===== src/rtl/mpm_wport_feeder.sv =====
// mpm_wport_feeder: write-side feeder for one MPM write port.
// Takes a packet word stream, prefetches one free page, drives the MPM
// write port with per-word page addresses, builds the page chain in the
// linked-list memory and reports each finished packet (start page, length).
module mpm_wport_feeder #(
  parameter int g_data_width      = 18,
  parameter int g_page_size       = 64,
  parameter int g_page_addr_width = 10
) (
  input  logic                         clk_core_i,
  input  logic                         rst_n_i,
  input  logic [g_data_width-1:0]      snk_data_i,
  input  logic                         snk_valid_i,
  input  logic                         snk_sop_i,
  input  logic                         snk_eop_i,
  output logic                         snk_ready_o,
  output logic                         alloc_req_o,
  input  logic                         alloc_done_i,
  input  logic [g_page_addr_width-1:0] alloc_pg_i,
  output logic [g_data_width-1:0]      mpm_d_o,
  output logic                         mpm_dvalid_o,
  output logic                         mpm_dlast_o,
  output logic [g_page_addr_width-1:0] mpm_pg_addr_o,
  input  logic                         mpm_dreq_i,
  input  logic                         mpm_pg_req_i,
  output logic                         ll_wr_o,
  output logic [g_page_addr_width-1:0] ll_addr_o,
  output logic [g_page_addr_width:0]   ll_data_o,
  output logic                         pck_valid_o,
  output logic [g_page_addr_width-1:0] pck_pg_o,
  output logic [15:0]                  pck_words_o,
  output logic                         err_o
);

  localparam int AW = g_page_addr_width;
  localparam int CW = $clog2(g_page_size + 1);
  localparam logic [CW-1:0] PageSize = CW'(g_page_size);
  localparam logic [CW-1:0] OneWord  = CW'(1);

  typedef enum logic {IDLE = 1'b0, PCK = 1'b1} state_t;

  state_t                  state_q, state_d;
  logic                    slot_full_q, slot_full_d;
  logic [AW-1:0]           slot_pg_q, slot_pg_d;
  logic                    alloc_req_q;
  logic [AW-1:0]           cur_pg_q, cur_pg_d;
  logic [AW-1:0]           start_pg_q, start_pg_d;
  logic [CW-1:0]           wcnt_q, wcnt_d;
  logic [15:0]             words_q, words_d;
  logic [AW-1:0]           done_pg_q;
  logic [15:0]             done_words_q;
  logic [g_data_width-1:0] d_q;
  logic                    dvalid_q, dlast_q, pgend_q;
  logic [AW-1:0]           pg_q;
  logic                    ll_wr_q;
  logic [AW-1:0]           ll_addr_q;
  logic [AW:0]             ll_data_q;
  logic                    eop_pend_q;
  logic [AW-1:0]           eop_addr_q;
  logic [AW:0]             eop_data_q;
  logic                    pck_valid_q;
  logic [AW-1:0]           pck_pg_q;
  logic [15:0]             pck_words_q;
  logic                    err_q, err_d;

  logic          free, xfer, page_full, need_page, ready, accept;
  logic          in_idle, start_acc, body_acc, switch_pg, take_slot, load_word, eop_acc;
  logic [AW-1:0] word_pg;

  // Handshake decode: where the incoming word goes and whether it may enter now
  always_comb begin
    free      = ~dvalid_q | mpm_dreq_i;
    xfer      = dvalid_q & mpm_dreq_i;
    in_idle   = (state_q == IDLE);
    page_full = (wcnt_q == PageSize);
    need_page = in_idle | page_full;
    ready     = rst_n_i & free & (need_page ? slot_full_q : 1'b1);
    accept    = snk_valid_i & ready;
    start_acc = accept & in_idle & snk_sop_i;
    body_acc  = accept & ~in_idle;
    switch_pg = body_acc & page_full;
    take_slot = start_acc | switch_pg;
    load_word = start_acc | body_acc;
    eop_acc   = load_word & snk_eop_i;
    word_pg   = take_slot ? slot_pg_q : cur_pg_q;
  end

  // Next-state for packet tracking, prefetch slot and the sticky error flag
  always_comb begin
    state_d    = state_q;
    cur_pg_d   = cur_pg_q;
    start_pg_d = start_pg_q;
    wcnt_d     = wcnt_q;
    words_d    = words_q;
    slot_full_d = slot_full_q;
    slot_pg_d   = slot_pg_q;
    if (start_acc) begin
      start_pg_d = slot_pg_q;
      cur_pg_d   = slot_pg_q;
      wcnt_d     = OneWord;
      words_d    = 16'd1;
      state_d    = snk_eop_i ? IDLE : PCK;
    end else if (body_acc) begin
      if (page_full) begin
        cur_pg_d = slot_pg_q;
        wcnt_d   = OneWord;
      end else begin
        wcnt_d = wcnt_q + OneWord;
      end
      if (words_q != 16'hFFFF) words_d = words_q + 16'd1;
      if (snk_eop_i) state_d = IDLE;
    end
    if (take_slot) slot_full_d = 1'b0;
    if (alloc_done_i & ~slot_full_q) begin
      slot_full_d = 1'b1;
      slot_pg_d   = alloc_pg_i;
    end
    err_d = err_q
          | (alloc_done_i & slot_full_q)
          | (accept & in_idle & ~snk_sop_i)
          | (body_acc & snk_sop_i)
          | (mpm_pg_req_i & ~(xfer & (pgend_q | dlast_q)));
  end

  // Prefetch slot: keep one free page ready, requesting whenever the slot is empty
  always_ff @(posedge clk_core_i) begin
    if (!rst_n_i) begin
      slot_full_q <= 1'b0;
      slot_pg_q   <= '0;
      alloc_req_q <= 1'b0;
    end else begin
      slot_full_q <= slot_full_d;
      slot_pg_q   <= slot_pg_d;
      alloc_req_q <= ~slot_full_d;
    end
  end

  // Packet FSM with page word counter, length counter and completion snapshot
  always_ff @(posedge clk_core_i) begin
    if (!rst_n_i) begin
      state_q      <= IDLE;
      cur_pg_q     <= '0;
      start_pg_q   <= '0;
      wcnt_q       <= '0;
      words_q      <= '0;
      done_pg_q    <= '0;
      done_words_q <= '0;
    end else begin
      state_q    <= state_d;
      cur_pg_q   <= cur_pg_d;
      start_pg_q <= start_pg_d;
      wcnt_q     <= wcnt_d;
      words_q    <= words_d;
      if (eop_acc) begin
        done_pg_q    <= start_pg_d;
        done_words_q <= words_d;
      end
    end
  end

  // One-deep MPM output register; a word is held until the MPM takes it
  always_ff @(posedge clk_core_i) begin
    if (!rst_n_i) begin
      d_q      <= '0;
      dvalid_q <= 1'b0;
      dlast_q  <= 1'b0;
      pgend_q  <= 1'b0;
      pg_q     <= '0;
    end else if (load_word) begin
      d_q      <= snk_data_i;
      dvalid_q <= 1'b1;
      dlast_q  <= snk_eop_i;
      pgend_q  <= (wcnt_d == PageSize);
      pg_q     <= word_pg;
    end else if (xfer) begin
      dvalid_q <= 1'b0;
      dlast_q  <= 1'b0;
      pgend_q  <= 1'b0;
    end
  end

  // Linked-list writer; an eop write colliding with a page-switch write waits one cycle
  always_ff @(posedge clk_core_i) begin
    if (!rst_n_i) begin
      ll_wr_q    <= 1'b0;
      ll_addr_q  <= '0;
      ll_data_q  <= '0;
      eop_pend_q <= 1'b0;
      eop_addr_q <= '0;
      eop_data_q <= '0;
    end else begin
      ll_wr_q <= 1'b0;
      if (eop_pend_q) begin
        ll_wr_q    <= 1'b1;
        ll_addr_q  <= eop_addr_q;
        ll_data_q  <= eop_data_q;
        eop_pend_q <= 1'b0;
      end else if (switch_pg) begin
        ll_wr_q   <= 1'b1;
        ll_addr_q <= cur_pg_q;
        ll_data_q <= {1'b0, slot_pg_q};
        if (snk_eop_i) begin
          eop_pend_q <= 1'b1;
          eop_addr_q <= slot_pg_q;
          eop_data_q <= {1'b1, AW'(wcnt_d)};
        end
      end else if (eop_acc) begin
        ll_wr_q   <= 1'b1;
        ll_addr_q <= word_pg;
        ll_data_q <= {1'b1, AW'(wcnt_d)};
      end
    end
  end

  // Completion pulse after the eop word leaves, plus the sticky error flag
  always_ff @(posedge clk_core_i) begin
    if (!rst_n_i) begin
      pck_valid_q <= 1'b0;
      pck_pg_q    <= '0;
      pck_words_q <= '0;
      err_q       <= 1'b0;
    end else begin
      pck_valid_q <= xfer & dlast_q;
      if (xfer & dlast_q) begin
        pck_pg_q    <= done_pg_q;
        pck_words_q <= done_words_q;
      end
      err_q <= err_d;
    end
  end

  assign snk_ready_o   = ready;
  assign alloc_req_o   = alloc_req_q;
  assign mpm_d_o       = d_q;
  assign mpm_dvalid_o  = dvalid_q;
  assign mpm_dlast_o   = dlast_q;
  assign mpm_pg_addr_o = pg_q;
  assign ll_wr_o       = ll_wr_q;
  assign ll_addr_o     = ll_addr_q;
  assign ll_data_o     = ll_data_q;
  assign pck_valid_o   = pck_valid_q;
  assign pck_pg_o      = pck_pg_q;
  assign pck_words_o   = pck_words_q;
  assign err_o         = err_q;

endmodule


===== config.mk =====
export PLATFORM = asap7
export DESIGN_NAME = mpm_wport_feeder
export DESIGN_NICKNAME = d
export VERILOG_FILES = /design/src/rtl/mpm_wport_feeder.sv
export SDC_FILE = /design/constraint.sdc
export NUM_CORES = 1
export LEC_CHECK = 0
export BUFFER_PORTS_ARGS = -buffer_cell BUFx2_ASAP7_75t_R
export CORE_MARGIN = 1
export CORE_UTILIZATION = 45
export CORNER = TC
export DETAILED_ROUTE_END_ITERATION = 8
export MAX_ROUTING_LAYER = M5
export PLACE_DENSITY = 0.66
export SYNTH_ARGS = -nofsm -noshare
export SYNTH_HDL_FRONTEND = slang
export SYNTH_SLANG_ARGS = --single-unit

===== constraint.sdc =====
# times in ps, capacitances in fF
create_clock -name clk_core_i -period 380 [get_ports clk_core_i]
set_input_delay 57 -clock clk_core_i [delete_from_list [all_inputs] [get_ports clk_core_i]]
set_output_delay 57 -clock clk_core_i [all_outputs]
set_load 0.5 [all_outputs]

# Word-level counts from Yosys, hierarchy flattened
# Cells that the tools add are included.
dict set report word_totals {
  ff_bits 182
  inputBits 36
  output_inout_bits 82
  word_cells 105
}
dict set report classes {
  addsub 2
  eq_ne 3
  n_mux 32
  n_bitwise 34
  reduce_logical 9
}
# operator n
set op_table {}
lappend op_table {{$mux 10} 8}
lappend op_table {{$mux 16} 3}
lappend op_table {{$mux 11} 3}
lappend op_table {{$mux 7} 3}
lappend op_table {{$add 16x1->16 const B} 1}
lappend op_table {{$and 1x1->1} 16}
lappend op_table {{$ne 16x16->1 const B} 1}
lappend op_table {{$mux 1} 15}
lappend op_table {{$eq 7x7->1 const B} 2}
lappend op_table {{$not 1->1} 9}
lappend op_table {{$or 1x1->1} 9}
lappend op_table {{$reduce_bool 2->1} 4}
lappend op_table {{$add 7x1->7 const B} 1}
lappend op_table {{$reduce_and 2->1} 2}
lappend op_table {{$reduce_and 3->1} 1}
lappend op_table {{$reduce_bool 3->1} 1}
lappend op_table {{$reduce_or 3->1} 1}

# Logic depth before layout (Yosys ltp)
# Gate-level depths: netlist (run 1).
dict set report depth {
  ltp_word 12
  mapped_depth 9
  ltp_nobuf 6
}

# Worst setup path before layout (run 1)
# OpenSTA, ideal clock, no wires.
dict set report synth_path {
  kind {reg-to-reg}
  start {reg state_q}
  end {reg ll_addr_q[5] (netlist: ll_addr_o[5])}
  setup_ps 20.1
  t_arrival_ps 295.5
  t_required_ps 359.9
  path_slack_ps 64.3
  path_stages_with_launch 9
  n_path_buf 2
  synth_period_minus_slack_ps 315.7
  cell_sequence {DFFHQNx1 > INVx1 > OR5x1 > BUFx3 > OAI21x1 > AO21x2 > BUFx6f > OA21x2 > OA211x2}
}
dict set report synth_between {
  elab_chain_len 12
  word_cells_on_any_way 17
  classes_between {mux: 5; bitwise: 11; reduce/logical: 1}
}
# element line
set synth_lines {}
lappend synth_lines {{from (decl)} 42} ;# state_t state_q, state_d;
lappend synth_lines {{from (signal assigned)} 149} ;# state_q <= state_d;
lappend synth_lines {{$not 1->1} 74} ;# in_idle = (state_q == IDLE);
lappend synth_lines {{$or 1x1->1} 76} ;# need_page = in_idle | page_full;
lappend synth_lines {{$mux 1} 77} ;# ready = rst_n_i & free & (need_page ? slot_full_q : 1'b1);
lappend synth_lines {{$and 1x1->1} 77}
lappend synth_lines {{$and 1x1->1} 78} ;# accept = snk_valid_i & ready;
lappend synth_lines {{$and 1x1->1, on equally long branches} {79, 80}}
lappend synth_lines {{$and 1x1->1, on equally long branches} {79, 81}}
lappend synth_lines {{$or 1x1->1} 82} ;# take_slot = start_acc | switch_pg;
lappend synth_lines {{$mux 10} 85} ;# word_pg = take_slot ? slot_pg_q : cur_pg_q;
lappend synth_lines {{$mux 10} 207} ;# end else if (eop_acc) begin
lappend synth_lines {{$mux 10} 198} ;# end else if (switch_pg) begin
lappend synth_lines {{$mux 10} 193} ;# if (eop_pend_q) begin
lappend synth_lines {{to (signal assigned)} 195} ;# ll_addr_q <= eop_addr_q;
lappend synth_lines {{to (signal assigned)} 200} ;# ll_addr_q <= cur_pg_q;
lappend synth_lines {{to (signal assigned)} 209} ;# ll_addr_q <= word_pg;
lappend synth_lines {{to (decl)} 56} ;# logic [AW-1:0] ll_addr_q;
# Parallel ways exist; a longest one is shown, timed or not. The select of a mux whose other input is x is not followed.
# A chain may end at the register's enable or synchronous reset.

# Worst setup path after layout (run 1)
dict set report layout_path {
  start {reg wcnt_q[3]}
  end {out snk_ready_o}
}
dict set report layout_between {
  elab_chain_len 4
}
# element line
set layout_lines {}
lappend layout_lines {{from (decl)} 48} ;# logic [CW-1:0] wcnt_q, wcnt_d;
lappend layout_lines {{from (signal assigned)} 152} ;# wcnt_q <= wcnt_d;
lappend layout_lines {{$eq 7x7->1} 75} ;# page_full = (wcnt_q == PageSize);
lappend layout_lines {{$or 1x1->1} 76}
lappend layout_lines {{$mux 1} 77}
lappend layout_lines {{$and 1x1->1} 77}
lappend layout_lines {{to (decl)} 16} ;# output logic snk_ready_o,
# Every way passes these cells.

==> results of run 1 <==
## cell usage in the layout, fill, tap and decap left out, drive strengths merged
cell	n
XNOR2	6
AOI22	9
CKINVDC	5
AND4	5
BUF	169
OR3	15
AOI21	20
NAND2	89
OAI22	1
AO221	6
OA22	6
OAI21	10
OR5	4
NOR3	3
AO21	23
INV	116
AO22	1
AO32	3
AOI211	4
OR2	24
XOR2	2
OR4	7
OA21	51
NOR2	15
AND5	1
DFFHQN	182
AOI221	1
AND3	34
OA211	92
AND2	57
## routing by layer
| layer | share of wire, % | vias to the layer above | wire length, um |
|---|---|---|---|
| M2 | 43 | 4056 | 986 |
| M6 | 0 | 0 | 0 |
| M1 | - | 3030 | - |
| M7 | 0 | - | 0 |
| M5 | 2.9 | 0 | 66 |
| M3 | 47 | 361 | 1070 |
| M4 | 7.8 | 66 | 181 |
## flip-flops by register name (all words and copies together), names as in the netlist, 7 cells and up
name,flops
mpm_pg_addr_o,10
slot_pg_q,10
ll_addr_o,10
pck_words_o,16
ll_data_o,11
pck_pg_o,10
done_words_q,16
done_pg_q,10
eop_data_q,8
words_q,16
mpm_d_o,18
start_pg_q,10
wcnt_q,7
eop_addr_q,10
cur_pg_q,10
## worst max-delay path: stages, from the launching register on
cell and delay [ps]:
DFFHQNx1 66, AND4x1 43, AND3x1 39, OAI21x1 13
OA211x2 40, BUFx2 19
## worst max path at each step
stage | from | end | slack, ps | cells past startpoint
after floorplan | state_q$_SDFFE_PN0P_ | ll_addr_o[5]$_SDFFE_PN0P_ | 64 | 8
after global placement | rst_n_i | done_words_q[5]$_SDFFE_PN0P_ | 38 | 7
after detailed placement | rst_n_i | done_words_q[2]$_SDFFE_PN0P_ | 34 | 7
after CTS | wcnt_q[3]$_SDFF_PN0_ | snk_ready_o | 16 | 5
after global routing | wcnt_q[3]$_SDFF_PN0_ | snk_ready_o | 7 | 5
final | wcnt_q[3]$_SDFF_PN0_ | snk_ready_o | 18 | 5
## cells by family (layout without fill, tap and decap cells)
| logic type | after synthesis | in the layout | share of synthesized area, % |
|---|---|---|---|
| and+or+nand+nor | 254 | 254 | 20.2 |
| buffers and inverters | 182 | 290 | 9.07 |
| xor gates and xnor gates | 8 | 8 | 1.13 |
| AOI/OAI and AO/OA | 227 | 227 | 22.9 |
| DFF | 182 | 182 | 46.7 |
## area by class of cell
type | count | area, um^2
Multi-Input combinational cell | 489 | 50.4
Inverter | 112 | 4.90
Sequential cell | 182 | 53.1
Fill cell | 1322 | 117
Clock buffer | 22 | 5.23
Timing Repair Buffer | 147 | 11.3
Clock inverter | 9 | 2.08
Tap cell | 116 | 3.38
## timing repair
action | 4_1_cts | 5_1_grt
hold buffers | 7 | 3
endpoints found under the hold margin | 7 | 3
setup buffers | 0 | 0
## stage by stage
stage	instance area (um^2)	worst slack, ps	power [mW]	utilization (%)
after floorplan	114	64.3	0.660	-
after global placement	122	38.0	0.676	49.3
after detailed placement	122	34.2	0.676	49.3
after CTS	130	15.5	1.21	52.5
after global routing	130	6.95	1.23	52.6
final	130	17.7	1.20	52.6
## power by group
part           leakage [nW]  total [mW]  internal [mW]  switching (mW)
Clock                  9.35       0.545          0.310           0.235
Combinational          84.6      0.0668         0.0314          0.0353
Sequential             40.0       0.590          0.581         0.00827
Total                   134        1.20          0.923           0.279
==> flow_summary.yaml, run 1 <==
floorplan:
  start_util_pct: 45.9
  die_h_um: 17.9
  ioPinCount: 118
  core_um2: 248
  die_area_um2: 320
  num_rows: 58
  die_w_um: 17.9
cts:
  worstSkewPairLatency_ps: 87
  clock_path_buffers: 2
  path_clk_slew_ps: 18
  cts_resized: 0
  cts_tree: "done"
  cts.sinks: 182
  cts_root_buf: "BUFx4"
  numCtsBuffers: 17
  htreeDepth: 4
worst_setup_path:
  startpoint_type: "register"
  reg2reg_from: "state_q$_SDFFE_PN0P_"
  crit_required_ps: 323
  end_kind: "output pin"
  reg2reg_depth: 7
  r2r_end: "ll_addr_o[3]$_SDFFE_PN0P_"
  path_class: "reg -> out"
  cp_max_fo: 4
  worstPathArrival_ps: 305
  regToRegSetupSlack_ps: 45
synthesis:
  yosys-top-cells-count: "DFFHQNx1 (182), INVx1 (112), OA211x2 (92)"
  syn_area_um2: 114
  yosysMostFrequentCell: "DFFHQNx1"
  synth_flop_cell: "DFFHQNx1"
  syn_area_per_cell_um2: 0.133
  yosysTopAreaCell: "DFFHQNx1"
  ys_seq_area_share_pct: 46.7
  synth_top_area_share_pct: 46.7
  yosys_register_bits: 182
  yosys_warnings: 1
  ys_async_sr_fraction_pct: 0
  synthCells: 853
  synth_nets: 889
  synth.area.top_cells: "DFFHQNx1 (47%), OA211x2 (9.4%), NAND2x1 (6.7%)"
  synth_cell_types: 35
route:
  drc: 0
  dr.first_iter.drc_count: 170
  vias: 7513
  dr.pass1.iters: 4
  routed_wl_um: 2310
  wire_per_inst_um: 2.14
  ant_nets: 0
  viasPerCell: 6.98
placement:
  port_buffers: 117
  dp_hpwl_um: 1600
  finalWeightedCongestion: 0.608
  dp.cells: 1036
finish:
  antenna_cells: 0
  stdcell_count: 1077
  synthToLayoutAreaGrowth_pct: 14.5
  finalNetCount: 985
  drive_gt1_share_pct: 43.8
global_route:
  grt_use_m3_pct: 16.6
  grt_usage_pct: 11.4
  grt_pass1_wl_um: 3580
  grt-ovfl-total: 0
  use_m2_pct: 21.1
  grt_max_degree: 64
  busiest_layer: "M2"
  globalRoutem4Util_pct: 2.80
  first_global_vias: 6773
min_path:
  hold_path.class: "in -> reg"
  hp-start: "snk_eop_i"
  hold_end: "eop_pend_q$_SDFF_PP0_"
  whs_path_depth: 2
timing:
  hold_viol_final: 0
  setup_viol: 0
  min_period_over_period_pct: 95.3
  grt_setup_unrepaired: "no"
  slew_headroom_pct: 54.8
  slew_violations: 0
  fin_tns_setup_ps: 0
  whs_ps: 5.59
  finClkSkew_ps: 6.93
  period_needed_ps: 362
  tightestPinTransition_ps: 145
  max_freq_mhz: 2760
power:
  ir_drop_v: 0.00391
  leakage_nw: 134
  powerDensity_mw_per_mm2: 9230
run_status:
  outcome: "finished, final reports clean"
flow_run:
  max_cap_violations: 0
No activity file was read; power rests on OpenSTA's default activity.
==> inputs of run 2 (changes only) <==
--- a/config.mk
+++ b/config.mk
@@ -7,11 +7,11 @@
 export LEC_CHECK = 0
 export BUFFER_PORTS_ARGS = -buffer_cell BUFx2_ASAP7_75t_R
 export CORE_MARGIN = 1
-export CORE_UTILIZATION = 45
+export CORE_UTILIZATION = 40
 export CORNER = TC
 export DETAILED_ROUTE_END_ITERATION = 8
 export MAX_ROUTING_LAYER = M5
-export PLACE_DENSITY = 0.66
+export SLEW_MARGIN = 0
 export SYNTH_ARGS = -nofsm -noshare
 export SYNTH_HDL_FRONTEND = slang
 export SYNTH_SLANG_ARGS = --single-unit
==> run 2 against run 1 <==
Compared with the run above:
- global-route usage decreased by 1.2 points
- register-to-register slack got worse by 15 ps
- maximum frequency decreased by 0.99%
- die area increased by 11%
- critical path depth unchanged
- critical endpoint unchanged
- largest cell class unchanged
- largest power group unchanged
==> flow_summary.yaml, run 2 (synthesis results as in run 1) <==
cts:
  numCtsBuffers: 17
  worstSkewPairLatency_ps: 86
  cts_root_buf: "BUFx4"
  clock_path_buffers: 2
  htreeDepth: 4
  cts.sinks: 182
  cts_tree: "done"
  path_clk_slew_ps: 19
  cts_resized: 0
power:
  p_total_mw: 1.13
  ir_drop_v: 0.00287
  powerDensity_mw_per_mm2: 8680
  leakage_nw: 133
timing:
  setup_viol: 0
  fin_tns_setup_ps: 0
  slew_headroom_pct: 46.2
  grt_setup_unrepaired: "no"
  period_needed_ps: 366
  max_freq_mhz: 2730
  min_period_over_period_pct: 96.3
  slew_violations: 0
  hold_viol_final: 0
  finClkSkew_ps: 6.31
  whs_ps: 3.51
  tightestPinTransition_ps: 172
floorplan:
  num_rows: 62
  core_um2: 281
  start_util_pct: 40.5
  die_h_um: 18.9
  ioPinCount: 118
  die_w_um: 18.9
  die_area_um2: 356
finish:
  synthToLayoutAreaGrowth_pct: 14.5
  drive_gt1_share_pct: 44.0
  finalNetCount: 987
  final_common_cell: "DFFHQNx1"
  finish.utilization_pct: 46.3
  fillCellCount: 1466
  final_cell_mix: "DFFHQNx1 (182), BUFx2 (126), INVx1 (112)"
  largest_reg_flops: 18
  antenna_cells: 0
worst_setup_path:
  end_kind: "output pin"
  crit_required_ps: 323
  cpPeakStageDelay_ps: 66
  worstPathArrival_ps: 309
  slowest_stage: "DFFHQNx1"
  cp_max_fo: 4
  startpoint_type: "register"
  path_cells: "AND4x1, AND3x1, OAI21x1, OA211x2, BUFx2"
  path_class: "reg -> out"
placement:
  dp_hpwl_um: 1600
  finalWeightedCongestion: 0.585
  port_buffers: 117
global_route:
  grt_max_degree: 82
  grt-ovfl-total: 0
  grt_pass1_wl_um: 3580
  first_global_vias: 6941
  grt_usage_pct: 10.2
route:
  vias: 7472
  dr.first_iter.drc_count: 148
  drc: 0
  dr.pass1.iters: 5
  ant_nets: 0
  wire_per_inst_um: 2.10
  viasPerCell: 6.87
  routed_wl_um: 2280
flow_run:
  max_cap_violations: 0
run_status:
  outcome: "finished, final reports clean"
min_path:
  hold_path.class: "in -> reg"
[run 2: changes by cell type in the layout (fill, tap and decap cells not counted), sizes merged]
| cell | delta |
|---|---|
| BUF | -1 |
| CKINVDC | +2 |
| INV | +2 |
[run 2: final timing paths]
kind / endpoint / cells past startpoint / start / slack, ps
setup / recovery: snk_ready_o / 5 / wcnt_q[3]$_SDFF_PN0_ / 14
hold / removal: err_o$_SDFF_PN0_ / 2 / rst_n_i / 4
setup reg to reg: done_words_q[12]$_SDFFE_PN0P_ / 6 / state_q$_SDFFE_PN0P_ / 30
hold reg to reg: eop_data_q[10]$_SDFFE_PN0P_ / 1 / eop_data_q[10]$_SDFFE_PN0P_ / 52
[run 2: area by class of cell]
class	count	area, um^2	share of cell area [%]
repair buffers	149	11.5	8.87
clock inverters	13	3.02	2.32
well taps	124	3.62	2.78
multi-input cells	489	50.4	38.7
inverters	112	4.90	3.76
clock buffers	19	3.69	2.83
flip-flops and latches	182	53.1	40.8
[run 2: repair_timing]
action / 4_1_cts / 5_1_grt
hold buffers: 9 / 1
setup buffers: 0 / 0
hold endpoints to repair: 9 / 1
[run 2: critical path: cells and delay by family (launching register included)]
| family | cells | cell delay [ps] |
|---|---|---|
| simple gates | 2 | 83 |
| flops | 1 | 66 |
| compound gates | 2 | 54 |
| buf+inv | 1 | 20 |
[run 2: through the flow]
| stage | instance area [um^2] | cells | setup WS (ps) |
|---|---|---|---|
| 3_5_place_dp | 123 | 1046 | 20.7 |
| 5_1_grt | 130 | 1088 | 6.26 |
| 6_report | 130 | 1088 | 14.0 |
| 2_1_floorplan | 114 | 853 | 64.3 |
| 4_1_cts | 130 | 1087 | 14.7 |
| 3_3_place_gp | 123 | 1046 | 23.8 |
[run 2: layer usage]
layer  wire [um]  track usage (%)
M2          1030             19.2
M3          1020             14.5
M4           163             2.54
M5            62             2.09
M6             0                -
M7             0                -
[run 2: power by group]
part | internal [mW] | switching, mW
Clock | 0.226 | 0.248
Sequential | 0.581 | 0.00822
Combinational | 0.0317 | 0.0353
Total | 0.839 | 0.291
==> inputs of run 3 (changes only) <==
--- a/config.mk
+++ b/config.mk
@@ -7,10 +7,12 @@
 export LEC_CHECK = 0
 export BUFFER_PORTS_ARGS = -buffer_cell BUFx2_ASAP7_75t_R
 export CORE_MARGIN = 1
-export CORE_UTILIZATION = 40
+export CORE_UTILIZATION = 60
 export CORNER = TC
+export CTS_BUF_LIST = BUFx2_ASAP7_75t_R
 export DETAILED_ROUTE_END_ITERATION = 8
 export MAX_ROUTING_LAYER = M5
+export PLACE_DENSITY = 0.84
 export SLEW_MARGIN = 0
 export SYNTH_ARGS = -nofsm -noshare
 export SYNTH_HDL_FRONTEND = slang
==> constraint.sdc (replaced) <==
# times in ps, capacitances in fF
create_clock -name clk_core_i -period 450 [get_ports clk_core_i]
set_input_delay 67.5 -clock clk_core_i [delete_from_list [all_inputs] [get_ports clk_core_i]]
set_output_delay 67.5 -clock clk_core_i [all_outputs]
set_load 0.5 [all_outputs]
==> run 3 against run 2 <==
Compared with the run above:
- core utilization up 21 points
- clock skew up 3.4 ps
- die area down 30%
- routed wire length down 8.7%
- critical path depth unchanged
- sequential share of layout area up 1.8 points
- register-to-register slack better by 39 ps
- critical path type unchanged
- critical endpoint unchanged
- largest power group unchanged
==> flow_summary.yaml, run 3 (synthesis results as in run 1) <==
route:
  wl_m2_um: 779
  wire_per_inst_um: 1.97
  drc: 0
  viasPerCell: 7.15
  routed_wl_um: 2080
  vias: 7553
  dr.first_iter.drc_count: 244
  wl_m4_um: 211
  dr.pass1.iters: 4
  dr_wl_m3_um: 1000
  ant_nets: 0
cts:
  path_clk_slew_ps: 50
  numCtsBuffers: 17
  htreeDepth: 4
  worstSkewPairLatency_ps: 89
  cts_tree: "done"
  cts.sinks: 182
  cts_resized: 0
  clock_path_buffers: 2
  cts_root_buf: "BUFx2"
timing:
  hold_viol_final: 0
  tightestPinTransition_ps: 223
  grt_setup_unrepaired: "no"
  slew_violations: 0
  max_freq_mhz: 2600
  setup_viol: 0
  period_needed_ps: 384
  finClkSkew_ps: 9.68
  slew_headroom_pct: 30.2
  fin_tns_setup_ps: 0
  min_period_over_period_pct: 85.4
worst_setup_path:
  crit_required_ps: 383
  path_class: "reg -> out"
  critPathTopFamily: "simple AND/OR/NAND/NOR gates"
  cp_max_fo: 4
  cp.buffers_inverters: 1
  regToRegSetupSlack_ps: 69
  path_cells: "AND4x1, AND3x1, OAI21x1, OA211x2, BUFx2"
  startpoint_type: "register"
  end_kind: "output pin"
  slowest_stage: "DFFHQNx1"
  cpPeakStageDelay_ps: 72
  worstPathArrival_ps: 317
power:
  p_seq_share_pct: 63.4
  leakage_nw: 126
  pwr-share-comb_pct: 7.1
  clockPowerShare_pct: 29.4
  power_switching_mw: 0.210
  switching_share_pct: 27.0
  intPower_mw: 0.567
  ir_drop_v: 0.00208
  powerDensity_mw_per_mm2: 6240
  p_total_mw: 0.778
global_route:
  grt_usage_pct: 13.3
  grt-ovfl-total: 0
  grt_max_degree: 134
  first_global_vias: 6909
  grt_pass1_wl_um: 3280
finish:
  seq_area_um2: 53.1
  final_cell_mix: "DFFHQNx1 (182), BUFx2 (145), INVx1 (112)"
  drive_gt1_share_pct: 43.6
  final_common_cell: "DFFHQNx1"
  multi_input_area_um2: 50.4
  antenna_cells: 0
  largest_reg_flops: 18
  fillCellCount: 979
  synthToLayoutAreaGrowth_pct: 9.51
  finalNetCount: 980
placement:
  port_buffers: 117
  finalWeightedCongestion: 0.625
  dp_hpwl_um: 1430
min_path:
  hold_path.class: "in -> reg"
floorplan:
  start_util_pct: 61.4
  die_w_um: 15.8
  ioPinCount: 118
  num_rows: 50
  core_um2: 185
  die_area_um2: 249
  die_h_um: 15.8
flow_run:
  max_cap_violations: 0
run_status:
  outcome: "finished, final reports clean"
run 3: cell count changes in the layout (fill, tap and decap cells not counted), sizes merged:
cell | previous run | this run
BUF | 168 | 159
CKINVDC | 7 | 0
INV | 118 | 127
run 3: path summary, 6_finish.rpt:
| path | startpoint | to | depth (start not counted) |
|---|---|---|---|
| setup / recovery | wcnt_q[3]$_SDFF_PN0_ | snk_ready_o | 5 |
| setup reg to reg | state_q$_SDFFE_PN0P_ | done_words_q[1]$_SDFFE_PN0P_ | 6 |
| hold / removal | mpm_dreq_i | mpm_dvalid_o$_SDFFE_PN0P_ | 3 |
| hold reg to reg | eop_data_q[10]$_SDFFE_PN0P_ | eop_data_q[10]$_SDFFE_PN0P_ | 1 |
run 3: routing by layer:
metal	up-vias	global-route usage, %	share of wire, %
M2	3970	23.6	37
M5	0	3.37	4.5
M7	-	-	0
M3	459	19.9	48
M1	3020	-	-
M4	104	3.31	10
M6	0	-	0
run 3: worst reg2reg max path, stage delays in order, from the launching register on:
cell	delay, ps
DFFHQNx1	77
INVx1	40
OR5x1	60
BUFx3	54
NAND2x1	87
AOI211x1	28
OA22x2	36
run 3: power by group through the flow:
stage | combinational [mW] | clock (mW) | sequential, mW
after floorplan | 0.0427 | 0 | 0.514
after global placement | 0.0533 | 0 | 0.516
after detailed placement | 0.0537 | 0 | 0.516
after CTS | 0.0543 | 0.231 | 0.493
after global routing | 0.0586 | 0.244 | 0.494
final | 0.0556 | 0.229 | 0.493
run 3: final cells by class:
| class | instances | area share [%] |
|---|---|---|
| sequential | 182 | 42.6 |
| multi-input combinational | 489 | 40.4 |
| timing repair buffer | 142 | 8.66 |
| clock buffer | 17 | 0.995 |
| tap | 100 | 2.34 |
| inverter | 112 | 3.93 |
| clock inverter | 15 | 1.04 |
run 3: stage by stage:
stage | utilization [%] | hold WS [ps] | cell area, um^2 | cells | setup slack [ps]
3_5_place_dp | 65.4 | 52.7 | 121 | 1013 | 74.5
3_3_place_gp | 65.4 | 52.2 | 121 | 1013 | 74.0
6_report | 67.3 | 11.3 | 125 | 1057 | 65.8
5_1_grt | 67.3 | 2.63 | 125 | 1057 | 49.6
4_1_cts | 66.9 | 0.106 | 124 | 1048 | 65.5
2_1_floorplan | - | 51.6 | 114 | 853 | 134
run 3: repair_timing:
action | in CTS | in global routing
hold buffers | 3 | 9
endpoints found under the setup margin | 0 | 0
setup buffers | 0 | 0
hold endpoints to repair | 3 | 9
